<file path="src/rtl/mux_rr_arbiter.sv">
// mux_rr_arbiter: round-robin arbiter and sequencer for an 8:1 single-bit mux.
// Eight requesters share one mux output. The block grants one requester at a
// time and drives the 3-bit select. It also registers the selected data bit
// and pulses a valid strobe for it.
//
// Handshake: req[i] stays high until requester i has been served. gnt is one-hot,
// or zero when idle. muxout_vld is high in the cycle after each grant cycle and
// qualifies muxout, which is the a[sel] value sampled during that grant cycle.
//
// Optional feature: define MUX_ARB_LOCK_EN to add the lock input. While lock
// is high, the current owner keeps its grant past MAX_HOLD for as long as it
// holds its request.
module mux_rr_arbiter #(
  parameter int unsigned MAX_HOLD = 4  // 1..15 consecutive grant cycles per owner
) (
  input  logic       clk,
  input  logic       rst_n,
  input  logic [7:0] req,
  input  logic [7:0] a,
`ifdef MUX_ARB_LOCK_EN
  input  logic       lock,
`endif
  output logic [7:0] gnt,
  output logic [2:0] sel,
  output logic       muxout,
  output logic       muxout_vld,
  output logic       state_dbg   // 1 while in GRANT, for observation only
);

  typedef enum logic {IDLE = 1'b0, GRANT = 1'b1} state_t;

  localparam logic [3:0] MAX_HOLD_C = 4'(MAX_HOLD);

  state_t     state_q;
  logic [7:0] gnt_q;
  logic [2:0] sel_q;
  logic       muxout_q;
  logic       vld_q;
  logic [2:0] ptr_q;
  logic [3:0] hold_cnt_q;

  logic       any_req;
  logic       owner_req;
  logic       hold_max;
  logic       lock_hold;
  logic       release_c;
  logic [2:0] scan_base;
  logic [2:0] winner;

  // Return the first index with a request, scanning upward from base and
  // wrapping around. The loop runs downward so that the smallest offset wins.
  function automatic logic [2:0] rr_pick(input logic [7:0] r, input logic [2:0] base);
    logic [2:0] idx;
    rr_pick = base;
    for (int k = 7; k >= 0; k--) begin
      idx = base + 3'(k);
      if (r[idx]) rr_pick = idx;
    end
  endfunction

  // Release decision and next winner. On release, the scan restarts just past
  // the current owner so that a new grant follows in the same cycle.
  always_comb begin
    any_req   = |req;
    owner_req = req[sel_q];
    hold_max  = (hold_cnt_q == MAX_HOLD_C);
    lock_hold = 1'b0;
`ifdef MUX_ARB_LOCK_EN
    lock_hold = lock & owner_req;
`endif
    release_c = !owner_req || (hold_max && !lock_hold);
    scan_base = (state_q == GRANT) ? (sel_q + 3'd1) : ptr_q;
    winner    = rr_pick(req, scan_base);
  end

  // Arbitration FSM with registered grant, select and datapath outputs.
  always_ff @(posedge clk) begin
    if (!rst_n) begin
      state_q    <= IDLE;
      gnt_q      <= 8'h00;
      sel_q      <= 3'd0;
      muxout_q   <= 1'b0;
      vld_q      <= 1'b0;
      ptr_q      <= 3'd0;
      hold_cnt_q <= 4'd0;
    end else begin
      vld_q <= (state_q == GRANT);
      if (state_q == GRANT) muxout_q <= a[sel_q];

      case (state_q)
        IDLE: begin
          if (any_req) begin
            state_q    <= GRANT;
            gnt_q      <= 8'(1) << winner;
            sel_q      <= winner;
            hold_cnt_q <= 4'd1;
          end
        end
        GRANT: begin
          if (release_c) begin
            ptr_q <= sel_q + 3'd1;
            if (any_req) begin
              gnt_q      <= 8'(1) << winner;
              sel_q      <= winner;
              hold_cnt_q <= 4'd1;
            end else begin
              state_q    <= IDLE;
              gnt_q      <= 8'h00;
              hold_cnt_q <= 4'd0;
            end
          end else begin
            // The count can only sit at the limit here while lock is holding the
            // grant. In that case it saturates instead of wrapping.
            hold_cnt_q <= hold_max ? hold_cnt_q : hold_cnt_q + 4'd1;
          end
        end
        default: state_q <= IDLE;
      endcase
    end
  end

  assign gnt        = gnt_q;
  assign sel        = sel_q;
  assign muxout     = muxout_q;
  assign muxout_vld = vld_q;
  assign state_dbg  = (state_q == GRANT);

endmodule

</file>
<file path="config.mk">
export PLATFORM = ihp-sg13g2
export DESIGN_NAME = mux_rr_arbiter
export DESIGN_NICKNAME = d
export VERILOG_FILES = /design/src/rtl/mux_rr_arbiter.sv
export SDC_FILE = /design/constraint.sdc
export NUM_CORES = 1
export LEC_CHECK = 0
export BUFFER_PORTS_ARGS = -buffer_cell sg13g2_buf_2
export CAP_MARGIN = 0
export CORE_ASPECT_RATIO = 0.7
export CORE_MARGIN = 20
export CORE_UTILIZATION = 45
export CTS_BUF_LIST = sg13g2_buf_4
export DETAILED_ROUTE_END_ITERATION = 10
export PLACE_DENSITY = 0.63
export SYNTH_ARGS = -nofsm -noshare
export SYNTH_HDL_FRONTEND = slang
export SYNTH_SLANG_ARGS = --single-unit
</file>
<file path="constraint.sdc">
create_clock -name clk -period 3.9 [get_ports clk]
set_clock_uncertainty 0.2 [all_clocks]
set_input_delay 0.78 -clock clk [delete_from_list [all_inputs] [get_ports clk]]
set_output_delay 0.78 -clock clk [all_outputs]
set_load 0.1 [all_outputs]
</file>
# [After elaboration in Yosys (flattened, before gate mapping)]
# Index checks and enable logic that the tools add are counted.
[totals] ff_bits=21 latch_bits=0 ramBits=0 romBits=0 out_inout_bits=14 mem_count=0
[classes] n_addsub=9 n_mul=0 div=0 magnitude_cmp=9 n_eq_ne=4 shifts=1 n_mux=44 n_bitwise=1 reduce_logical=6
[op_table] op="< comparator 3 x 4 -> 1 bit (second input constant)" n=9
[op_table] op="two-way mux 3 bit" n=11
[op_table] op="binary-select mux 1 bit (select 3 bit)" n=10
[op_table] op="two-way mux 8 bit" n=3
[op_table] op="case mux 8 bit (2 select lines)" n=1
[op_table] op="two-way mux 1 bit" n=13
[op_table] op="adder 3 bit (second input constant)" n=4
[op_table] op="two-way mux 4 bit" n=3
[op_table] op="case mux 4 bit (2 select lines)" n=1
[op_table] op="OR reduction 8 bit" n=1
[op_table] op="<< shifter 1 x 3 -> 8 bit (first input constant)" n=1
[op_table] op="adder 3 x 1 -> 3 bit (second input constant)" n=2
[op_table] op="adder 3 x 2 -> 3 bit (second input constant)" n=2
[op_table] op="case mux 3 bit (2 select lines)" n=1
[op_table] op="AND reduction 2 bit" n=3
[op_table] op="adder 4 x 1 -> 4 bit (second input constant)" n=1
[op_table] op="== test 4 x 3 -> 1 bit (second input constant)" n=1
[op_table] op="!= test 3 x 2 -> 1 bit (second input constant)" n=1
[op_table] op="!= test 2 x 1 -> 1 bit (second input constant)" n=1
[op_table] op="!= test 2 bit (second input constant)" n=1
[op_table] op="case mux 1 bit (2 select lines)" n=1
[op_table] op="zero test 1 bit" n=1
[op_table] op="logical OR 1 bit" n=1
[op_table] op="NOT 1 bit" n=1

# [Logic depth before layout (Yosys ltp)]
# Gate-level depths: netlist of run 1.
[depth] depth_word=17 mapped_depth=12 mapped_depth_nobuf=9

# [Worst setup path before layout of run 1]
# No wires, ideal clock.
[synth_path] path_type="reg-to-reg" from="reg sel_q[0], in the netlist sel[0]" to="reg gnt_q[6], in the netlist gnt[6]" setup_ns=0.129 t_arrival_ns=2.064 required_ns=3.571 setup_slack_ns=1.507 path_stages_with_launch=12 path_buffers=2 cell_sequence="dfrbpq_1 -> buf_4 -> and2_1 -> mux2_1 -> nor2_1 -> buf_4 -> mux4_1 -> o21ai_1 -> a221oi_1 -> nand3b_1 -> or2_1 -> o21ai_1"
[synth_between] elab_chain_len=17 elab_cells_between_ends=44
[synth_lines] element="start: declaration" line="36" text="logic [2:0] sel_q;"
[synth_lines] element="start signal: assignment" line="95" text="sel_q <= winner;"
[synth_lines] element="start signal: assignment" line="104" text="sel_q <= winner;"
[synth_lines] element="adder 3 x 1 -> 3 bit" line="72" text="scan_base = (state_q == GRANT) ? (sel_q + 3'd1) : ptr_q;"
[synth_lines] element="two-way mux 3 bit" line="72"
[synth_lines] element="adder 3 bit" line="56" text="idx = base + 3'(k);"
[synth_lines] element="binary-select mux 1 bit (select 3 bit)" line="57" text="if (r[idx]) rr_pick = idx;"
[synth_lines] element="two-way mux 1 bit (implied by the code)" line="57"
[synth_lines] element="two-way mux 3 bit (8 in series)" line="57"
[synth_lines] element="<< shifter 1 x 3 -> 8 bit" line="94, 103"
[synth_lines] element="two-way mux 8 bit" line="102" text="if (any_req) begin"
[synth_lines] element="two-way mux 8 bit" line="100" text="if (release_c) begin"
[synth_lines] element="case mux 8 bit (2 select lines)" line="90" text="case (state_q)"
[synth_lines] element="end signal: assignment" line="94" text="gnt_q <= 8'(1) << winner;"
[synth_lines] element="end signal: assignment" line="103" text="gnt_q <= 8'(1) << winner;"
[synth_lines] element="end: declaration" line="35" text="logic [7:0] gnt_q;"
# Parallel ways exist; a longest one is shown, timed or not. The select of a mux whose other input is x is not followed.
# A chain may end at the register's enable or synchronous reset.

# [Worst setup path after layout of run 1]
[layout_path] from="reg sel_q[0], in the netlist sel[0]" to="reg gnt_q[3], in the netlist gnt[3]"
# Same word-level chain as after synthesis.

==> impl_metrics.toml, run 1 <==
[floorplan]
die_w_um = 155
fp-row-count = 20
die-area_sq_mm = 0.0186
die_h_um = 120
pin_count = 32
start_util_pct = 47.8
core-area_sq_mm = 0.00864
nWellTaps = 0

[setup_path]
path_class = "reg -> reg"
r2r-end = "gnt[3]"
start_kind = "register"
crit_chain = "buf_1, xnor2_1, a21o_1, buf_1, mux4_1, nor3_1, nor3_1, o21ai_1, nand3_1, xnor2_1, o21ai_1"
reg2reg_slack_ns = 1.12
crit_fanout = 8
cp_slowest_cell = "mux4_1"
cpPeakStageDelay_ns = 0.34
rr_startpoint = "sel[0]"
cp-end-kind = "register"
rr_worst_depth = 11
cp.required_ns = 3.75
crit_arrival_ns = 2.63

[min_path]
hp-class = "reg -> reg"
hp-start = "gnt[5]"
whs_endpoint = "gnt[5]"
hold_depth = 2

[flow_run]
max-cap-violations = 0

[cells_and_area]
synthToLayoutAreaGrowth_pct = 8.78
final_cell_mix = "31 x buf_2, 30 x o21ai_1, 29 x nand2_1"
nNetsFinal = 357
seq_area_sq_mm = 0.00103
final_common_cell = "buf_2"
nFillCells = 522
diodes = 0
final_layout_size_suffix_gt1_share_pct = 13.2
multi_input_area_sq_mm = 0.00279
post-route-util_pct = 52.0

[clocking]
postCtsHoldBufs = 0
clock-sinks = 21
clockBufferDepth = 2
h-tree-depth = 2
postCtsResizedCells = 0
clock-root-buffer = "buf_4"
cts_tree = "done"
cts_setup_buffers = 0
clk_pin_slew_worst_paths_ns = 0.05
clock_latency_ns = 0.20
cts_made_buffers = 5

[sta]
slew_headroom_pct = 73.0
drv_fanout = 0
fmax_mhz = 359
setup_tns_ns = 0
tightest_slew_ns = 0.676
finalMaxSlewViolations = 0
rsz0062_at_grt = "no"
finalSetupViolCount = 0
finalCritPeriodShare_pct = 71.3
finalHoldViolations = 0
layout_min_cycle_time_ns = 2.78

[power_and_ir_drop]
p_leak_nw = 276
cellPowerDensity_mw_per_mm2 = 318
ir_drop_v = 0.00521

[routing]
firstDrtPassIters = 4
drt_iter0_markers = 146
wl_per_cell_um = 27.8
routed-via-count = 2312
via_per_inst = 6.80
finalWirelength_um = 9440
drc = 0
ant_nets = 0

[synthesis]
yosys.area.top_type = "dfrbpq_1"
netlist_top_cells_area = "dfrbpq_1 25%, mux4_1 16%, o21ai_1 6.6%"
synth_ff_type = "dfrbpq_1"
synth_area_sq_mm = 0.00413
yosysSeqAreaShare_pct = 24.9
synth.avg_cell_area_sq_um = 14.5
synth_top_cell_area_share_pct = 24.9
synth-seq-cells = 21
synthCells = 285
yosysUniqueCellTypes = 37
yosysWarnings = 1

[placement]
portBuffers = 31
gp_congestion = 0.551
hpwl_um = 7740

[global_routing]
antenna_found_initial = 0
gr-total-overflow = 0
grt_pass1_vias = 2408
track_usage_pct = 6.92
grt_pass1_wl_um = 14900
grt_start_max_net_pins = 9

[outcome]
status = "finished clean"
==> cells by family (layout without fill, tap and decap cells) <==
| family | after synthesis | after routing | synth area share (%) |
|---|---|---|---|
| AOI/OAI and AO/OA | 69 | 69 | 17.5 |
| other | 1 | 21 | 0.176 |
| and+or+nand+nor | 137 | 137 | 29.5 |
| xor gates and xnor gates | 5 | 5 | 1.76 |
| DFF | 21 | 21 | 24.9 |
| muxes | 24 | 24 | 18.8 |
| buffers and inverters | 28 | 63 | 7.42 |
==> power by group <==
group | internal [mW] | switching (mW)
logic | 0.351 | 0.563
clock network | 0.0496 | 0.0501
registers | 0.378 | 0.0372
total | 0.778 | 0.650
==> stage by stage <==
step | cells | cell area (sq um) | worst slack (ns) | hold slack [ns] | total power, mW
after detailed placement | 332 | 4410 | 1.19 | 0.0758 | 1.32
after global routing | 340 | 4490 | 0.930 | 0.102 | 1.51
after CTS | 340 | 4490 | 1.16 | 0.0881 | 1.42
final | 340 | 4490 | 1.12 | 0.0825 | 1.43
after global placement | 332 | 4410 | 1.28 | 0.0752 | 1.32
after floorplan | 305 | 4280 | 1.51 | 0.0832 | 1.17
==> synth_stat cells (2+ instances only) <==
cell type  number
nand3_1        12
nor3_1         23
nand4_1         4
or2_1           5
a21oi_1        16
inv_1          11
xnor2_1         3
xor2_1          2
buf_8           2
and2_1         15
a221oi_1       11
or2_2           3
buf_4           7
nor2_1         19
or4_1           2
o21ai_1        30
or3_1           2
buf_1           6
nand2_1        29
nor4_1          6
nand2b_1        8
dfrbpq_1       21
nand2_2         3
a21o_1          6
mux4_1         17
nor2b_1         2
mux2_1          6
a22oi_1         5
==> state kept, by name, summed over array words and instances (netlist names) <==
| register | cells |
|---|---|
| hold_cnt_q | 4 |
| muxout | 1 |
| sel | 3 |
| muxout_vld | 1 |
| state_dbg | 1 |
| ptr_q | 3 |
| gnt | 8 |
==> critical path: cells and delay by family (launching register included) <==
kind | cells | cell delay, ns
and+or+nand+nor | 3 | 0.44
AOI/OAI and AO/OA | 3 | 0.46
buffers and inverters | 2 | 0.49
muxes | 1 | 0.34
DFF | 1 | 0.28
xor gates and xnor gates | 2 | 0.44
==> cell type report <==
cell class                      count  share of cell area, %
Clock inverter                      3                  0.363
Multi-Input combinational cell    235                   62.1
Sequential cell                    21                   22.9
Timing Repair Buffer               44                   8.36
Inverter                           11                   1.33
Tie cell                           21                   3.39
Clock buffer                        5                   1.61
==> routing by layer <==
layer | track usage [%] | up-vias | routed length (um)
Metal1 | - | 1172 | -
Metal2 | 14.8 | 1067 | 4110
Metal3 | 13.0 | 69 | 4940
Metal4 | 0.102 | 4 | 343
Metal5 | 0 | - | 43
==> worst max path at each step <==
stage,start,end,slack [ns],cells after the start
floorplan,sel[0],gnt[6],1.51,11
global placement,state_dbg,gnt[3],1.28,11
detailed placement,sel[0],gnt[3],1.19,11
CTS,sel[0],gnt[3],1.16,11
global route,sel[0],gnt[3],0.93,11
finish,sel[0],gnt[3],1.12,11
(Power assumes the default switching activity.)
==> run 2, diff against run 1 <==
==> constraint.sdc (replaced) <==
create_clock -name clk -period 2.7 [get_ports clk]
set_clock_uncertainty 0.2 [all_clocks]
set_input_delay 0.54 -clock clk [delete_from_list [all_inputs] [get_ports clk]]
set_output_delay 0.54 -clock clk [all_outputs]
set_load 0.1 [all_outputs]
==> run 2 against run 1 <==
  * Die area is the same
  * Worst setup slack lost 0.86 ns
  * Cell count rose by 2.1%
  * Routed wire length fell by 2.0%
  * Count of clock-buffer cells in the layout did not move
  * Flip-flop and latch count is the same
  * Clock power grew 45%
==> impl_metrics.toml, run 2 (synthesis gave the netlist of run 1 again) <==
[cells_and_area]
largest_reg_flops = 8
final_layout_size_suffix_gt1_share_pct = 13.3
final_cell_mix = "32 x buf_2, 30 x o21ai_1, 29 x nand2_1"
synthToLayoutAreaGrowth_pct = 10.1
diodes = 0
seq_area_sq_mm = 0.00103
multi_input_area_sq_mm = 0.00279
nNetsFinal = 364
final_common_cell = "buf_2"
instances_no_fill = 347
nFillCells = 499
fin_area_sq_mm = 0.00455

[floorplan]
nWellTaps = 0
pin_count = 32
die_w_um = 155
core-area_sq_mm = 0.00864
start_util_pct = 47.8
die-area_sq_mm = 0.0186
die_h_um = 120
fp-row-count = 20

[power_and_ir_drop]
netSwitchingFraction_pct = 45.6
power.share.combinational_pct = 64.4
p_leak_nw = 278
clkPwrFrac_pct = 7.0
p_int_mw = 1.13
net-switching-power_mw = 0.948
sequentialPowerShare_pct = 28.6
ir_drop_v = 0.00527
cellPowerDensity_mw_per_mm2 = 457

[routing]
routed-via-count = 2315
drc = 0
via_per_inst = 6.67
finalWirelength_um = 9250
drt_iter0_markers = 162
firstDrtPassIters = 4
wl_per_cell_um = 26.7
ant_nets = 0

[clocking]
postCtsHoldBufs = 0
cts_setup_buffers = 0
clk_pin_slew_worst_paths_ns = 0.05
clock-sinks = 21
clockBufferDepth = 2
h-tree-depth = 2
clock-root-buffer = "buf_4"
clock_latency_ns = 0.19
cts_tree = "done"
postCtsResizedCells = 0
cts_made_buffers = 5

[sta]
finalSetupViolCount = 0
finalCritPeriodShare_pct = 90.4
setup_tns_ns = 0
drv_fanout = 0
fmax_mhz = 410
layout_min_cycle_time_ns = 2.44
finalHoldViolations = 0
tightest_slew_ns = 0.409
slew_headroom_pct = 83.7
rsz0062_at_grt = "no"
finalMaxSlewViolations = 0

[setup_path]
start_kind = "register"
rr_startpoint = "sel[0]"
cp-startpoint = "sel[0]"
path_class = "reg -> reg"
crit_arrival_ns = 2.29
rr_worst_depth = 10
cp.required_ns = 2.55
crit_fanout = 7
cp-end-kind = "register"

[global_routing]
gr-total-overflow = 0
grt_pass1_wl_um = 14900
grt_pass1_vias = 2465
antenna_found_initial = 0
track_usage_pct = 6.87
grt_start_max_net_pins = 9

[min_path]
hold_depth = 2
hp-start = "gnt[6]"
hp-class = "reg -> reg"

[placement]
place_area_sq_mm = 0.00446
portBuffers = 31
gp_congestion = 0.554
hpwl_um = 7690
numPlacedInstances = 339

[outcome]
status = "finished clean"

[flow_run]
max-cap-violations = 0
run 2: path summary, 6_finish.rpt:
check	endpoint	slack (ns)
worst max-delay path	gnt[2]	0.26
worst max register to register	gnt[2]	0.26
worst min register to register	gnt[6]	0.08
worst min-delay path	gnt[6]	0.08
run 2: stage by stage:
stage	worst slack, ns	utilization, %	total power [mW]	hold WS [ns]
6_report	0.260	52.6	2.08	0.0848
2_1_floorplan	0.307	-	1.70	0.0832
4_1_cts	0.260	52.6	2.06	0.0887
3_5_place_dp	0.275	51.6	1.92	0.0759
5_1_grt	0.0441	52.6	2.20	0.0965
3_3_place_gp	0.321	51.6	1.92	0.0776
run 2: critical path, stage by stage, from the launching register on:
cell	delay, ns
dfrbpq_1	0.28
buf_2	0.18
and2_1	0.15
mux2_1	0.20
nor2_1	0.27
mux4_1	0.31
o21ai_1	0.13
a221oi_1	0.11
nand3b_1	0.21
nand2b_1	0.15
o21ai_1	0.10
run 2: area by class of cell:
class / instances / share of cell area [%]
clock buffer: 5 / 1.60
clock inverter: 3 / 0.359
inverter: 11 / 1.32
multi-input combinational: 235 / 61.3
sequential: 21 / 22.6
tie: 21 / 3.35
timing repair buffer: 51 / 9.42
run 2: power groups by stage:
stage / logic [mW] / registers [mW] / clock network (mW)
floorplan: 0.872 / 0.825 / 0
global placement: 1.32 / 0.598 / 0
detailed placement: 1.32 / 0.601 / 0
CTS: 1.32 / 0.596 / 0.148
global route: 1.43 / 0.603 / 0.162
finish: 1.34 / 0.595 / 0.145
run 2: metal layers:
metal | GRT usage (%) | vias up | routed length (um)
Metal5 | 0.134 | - | 57
Metal4 | 0.0764 | 4 | 185
Metal3 | 13.3 | 54 | 4950
Metal2 | 14.0 | 1068 | 4060
Metal1 | - | 1189 | -
==> run 3, diff against run 2 <==
--- a/config.mk
+++ b/config.mk
@@ -13,6 +13,7 @@
 export CTS_BUF_LIST = sg13g2_buf_4
 export DETAILED_ROUTE_END_ITERATION = 10
 export PLACE_DENSITY = 0.63
+export REMOVE_ABC_BUFFERS = 1
 export SYNTH_ARGS = -nofsm -noshare
 export SYNTH_HDL_FRONTEND = slang
 export SYNTH_SLANG_ARGS = --single-unit
==> run 3 against run 2 <==
  * Die area stayed put
  * Count of clock-buffer cells in the layout stayed put
  * Cell count stayed put
  * Sequential power is 2% lower
==> impl_metrics.toml, run 3 (synthesis gave the netlist of run 1 again) <==
[outcome]
status = "finished clean"

[clocking]
cts_made_buffers = 5
clock-root-buffer = "buf_4"
clock_latency_ns = 0.19
postCtsHoldBufs = 0
clockBufferDepth = 2
clk_pin_slew_worst_paths_ns = 0.05
cts_tree = "done"
cts_setup_buffers = 0
postCtsResizedCells = 0
h-tree-depth = 2
clock-sinks = 21

[routing]
finalWirelength_um = 9330
top_layer = "Metal5"
wl_per_cell_um = 26.9
drc = 0
via_per_inst = 6.63
wl_metal4_um = 139
routed-via-count = 2300
drt-metal2-wl_um = 4170
firstDrtPassIters = 4
ant_nets = 0
metal3_length_um = 4950
drt_iter0_markers = 143

[sta]
rsz0062_at_grt = "no"
finalCritPeriodShare_pct = 90.4
layout_min_cycle_time_ns = 2.44
finalHoldViolations = 0
drv_fanout = 0
slew_headroom_pct = 82.9
finalMaxSlewViolations = 0
finalSetupViolCount = 0
fin_ws_ns = 0.258
setup_tns_ns = 0
fmax_mhz = 410
tightest_slew_ns = 0.428

[flow_run]
max-cap-violations = 0

[floorplan]
die-area_sq_mm = 0.0186
die_w_um = 155
core-area_sq_mm = 0.00864
fp-row-count = 20
start_util_pct = 47.8
nWellTaps = 0
pin_count = 32
die_h_um = 120

[min_path]
hold_depth = 2
hp-class = "reg -> reg"

[cells_and_area]
final_layout_size_suffix_gt1_share_pct = 13.3
synthToLayoutAreaGrowth_pct = 10.1
largest_reg_flops = 8
nNetsFinal = 364
nFillCells = 519
fin_area_sq_mm = 0.00455
final_cell_mix = "32 x buf_2, 30 x o21ai_1, 29 x nand2_1"
final_common_cell = "buf_2"
diodes = 0

[setup_path]
crit_arrival_ns = 2.29
crit_fanout = 8
cp_slowest_cell = "mux4_1"
cp.required_ns = 2.55
start_kind = "register"
cp-end-kind = "register"
rr_worst_depth = 11
path_class = "reg -> reg"
cpPeakStageDelay_ns = 0.26
crit_chain = "buf_1, or2_1, buf_1, nand2_2, mux4_1, or4_1, nand4_1, a221oi_1, nand3b_1, nand2b_1, o21ai_1"
crit_top_cell = "buf_1"

[placement]
hpwl_um = 7820
dp_worst_setup_slack_ns = 0.299
place_area_sq_mm = 0.00446
portBuffers = 31
gp_congestion = 0.533

[global_routing]
grt_pass1_vias = 2432
gr-total-overflow = 0
antenna_found_initial = 0
grt_start_max_net_pins = 9
grt_pass1_wl_um = 14700
track_usage_pct = 6.81

[power_and_ir_drop]
cellPowerDensity_mw_per_mm2 = 457
total_power_mw = 2.08
ir_drop_v = 0.0166
p_leak_nw = 274
==> run 3: area by class of cell <==
class	instances	area [sq um]	share of cell area, %
tie	21	152	3.35
clock buffer	5	72.6	1.60
inverter	11	59.9	1.32
multi-input combinational	235	2790	61.3
clock inverter	3	16.3	0.359
sequential	21	1030	22.6
timing repair buffer	51	428	9.42
==> run 3: final timing paths <==
check        startpoint      to  slack (ns)
min reg2reg      gnt[3]  gnt[3]        0.08
min              gnt[3]  gnt[3]        0.08
max           state_dbg  gnt[2]        0.26
max reg2reg   state_dbg  gnt[2]        0.26
==> run 3: where the power goes <==
part / internal [mW] / total, mW / switching (mW)
Combinational: 0.515 / 1.35 / 0.832
Sequential: 0.545 / 0.586 / 0.0405
Clock: 0.0716 / 0.143 / 0.0711
==> run 3: critical path, delay by kind of cell, from the launching register on <==
family | cells | cell delay [ns]
flip-flops | 1 | 0.25
multiplexers | 1 | 0.26
buffers and inverters | 2 | 0.40
AO/OA/AOI/OAI | 2 | 0.25
AND/OR/NAND/NOR | 6 | 0.95
==> run 3: per-stage QoR <==
step,util [%],instances,hold WS (ns)
after CTS,52.6,347,0.0904
after global routing,52.6,347,0.0948
after detailed placement,51.6,339,0.0777
final,52.6,347,0.0833
after floorplan,-,288,0.0832
after global placement,51.6,339,0.0749
==> run 3: per-layer routing <==
| layer | global-route usage (%) | up-vias |
|---|---|---|
| Metal1 | - | 1191 |
| Metal5 | 0.134 | - |
| Metal2 | 13.7 | 1050 |
| Metal4 | 0.0255 | 6 |
| Metal3 | 13.3 | 53 |
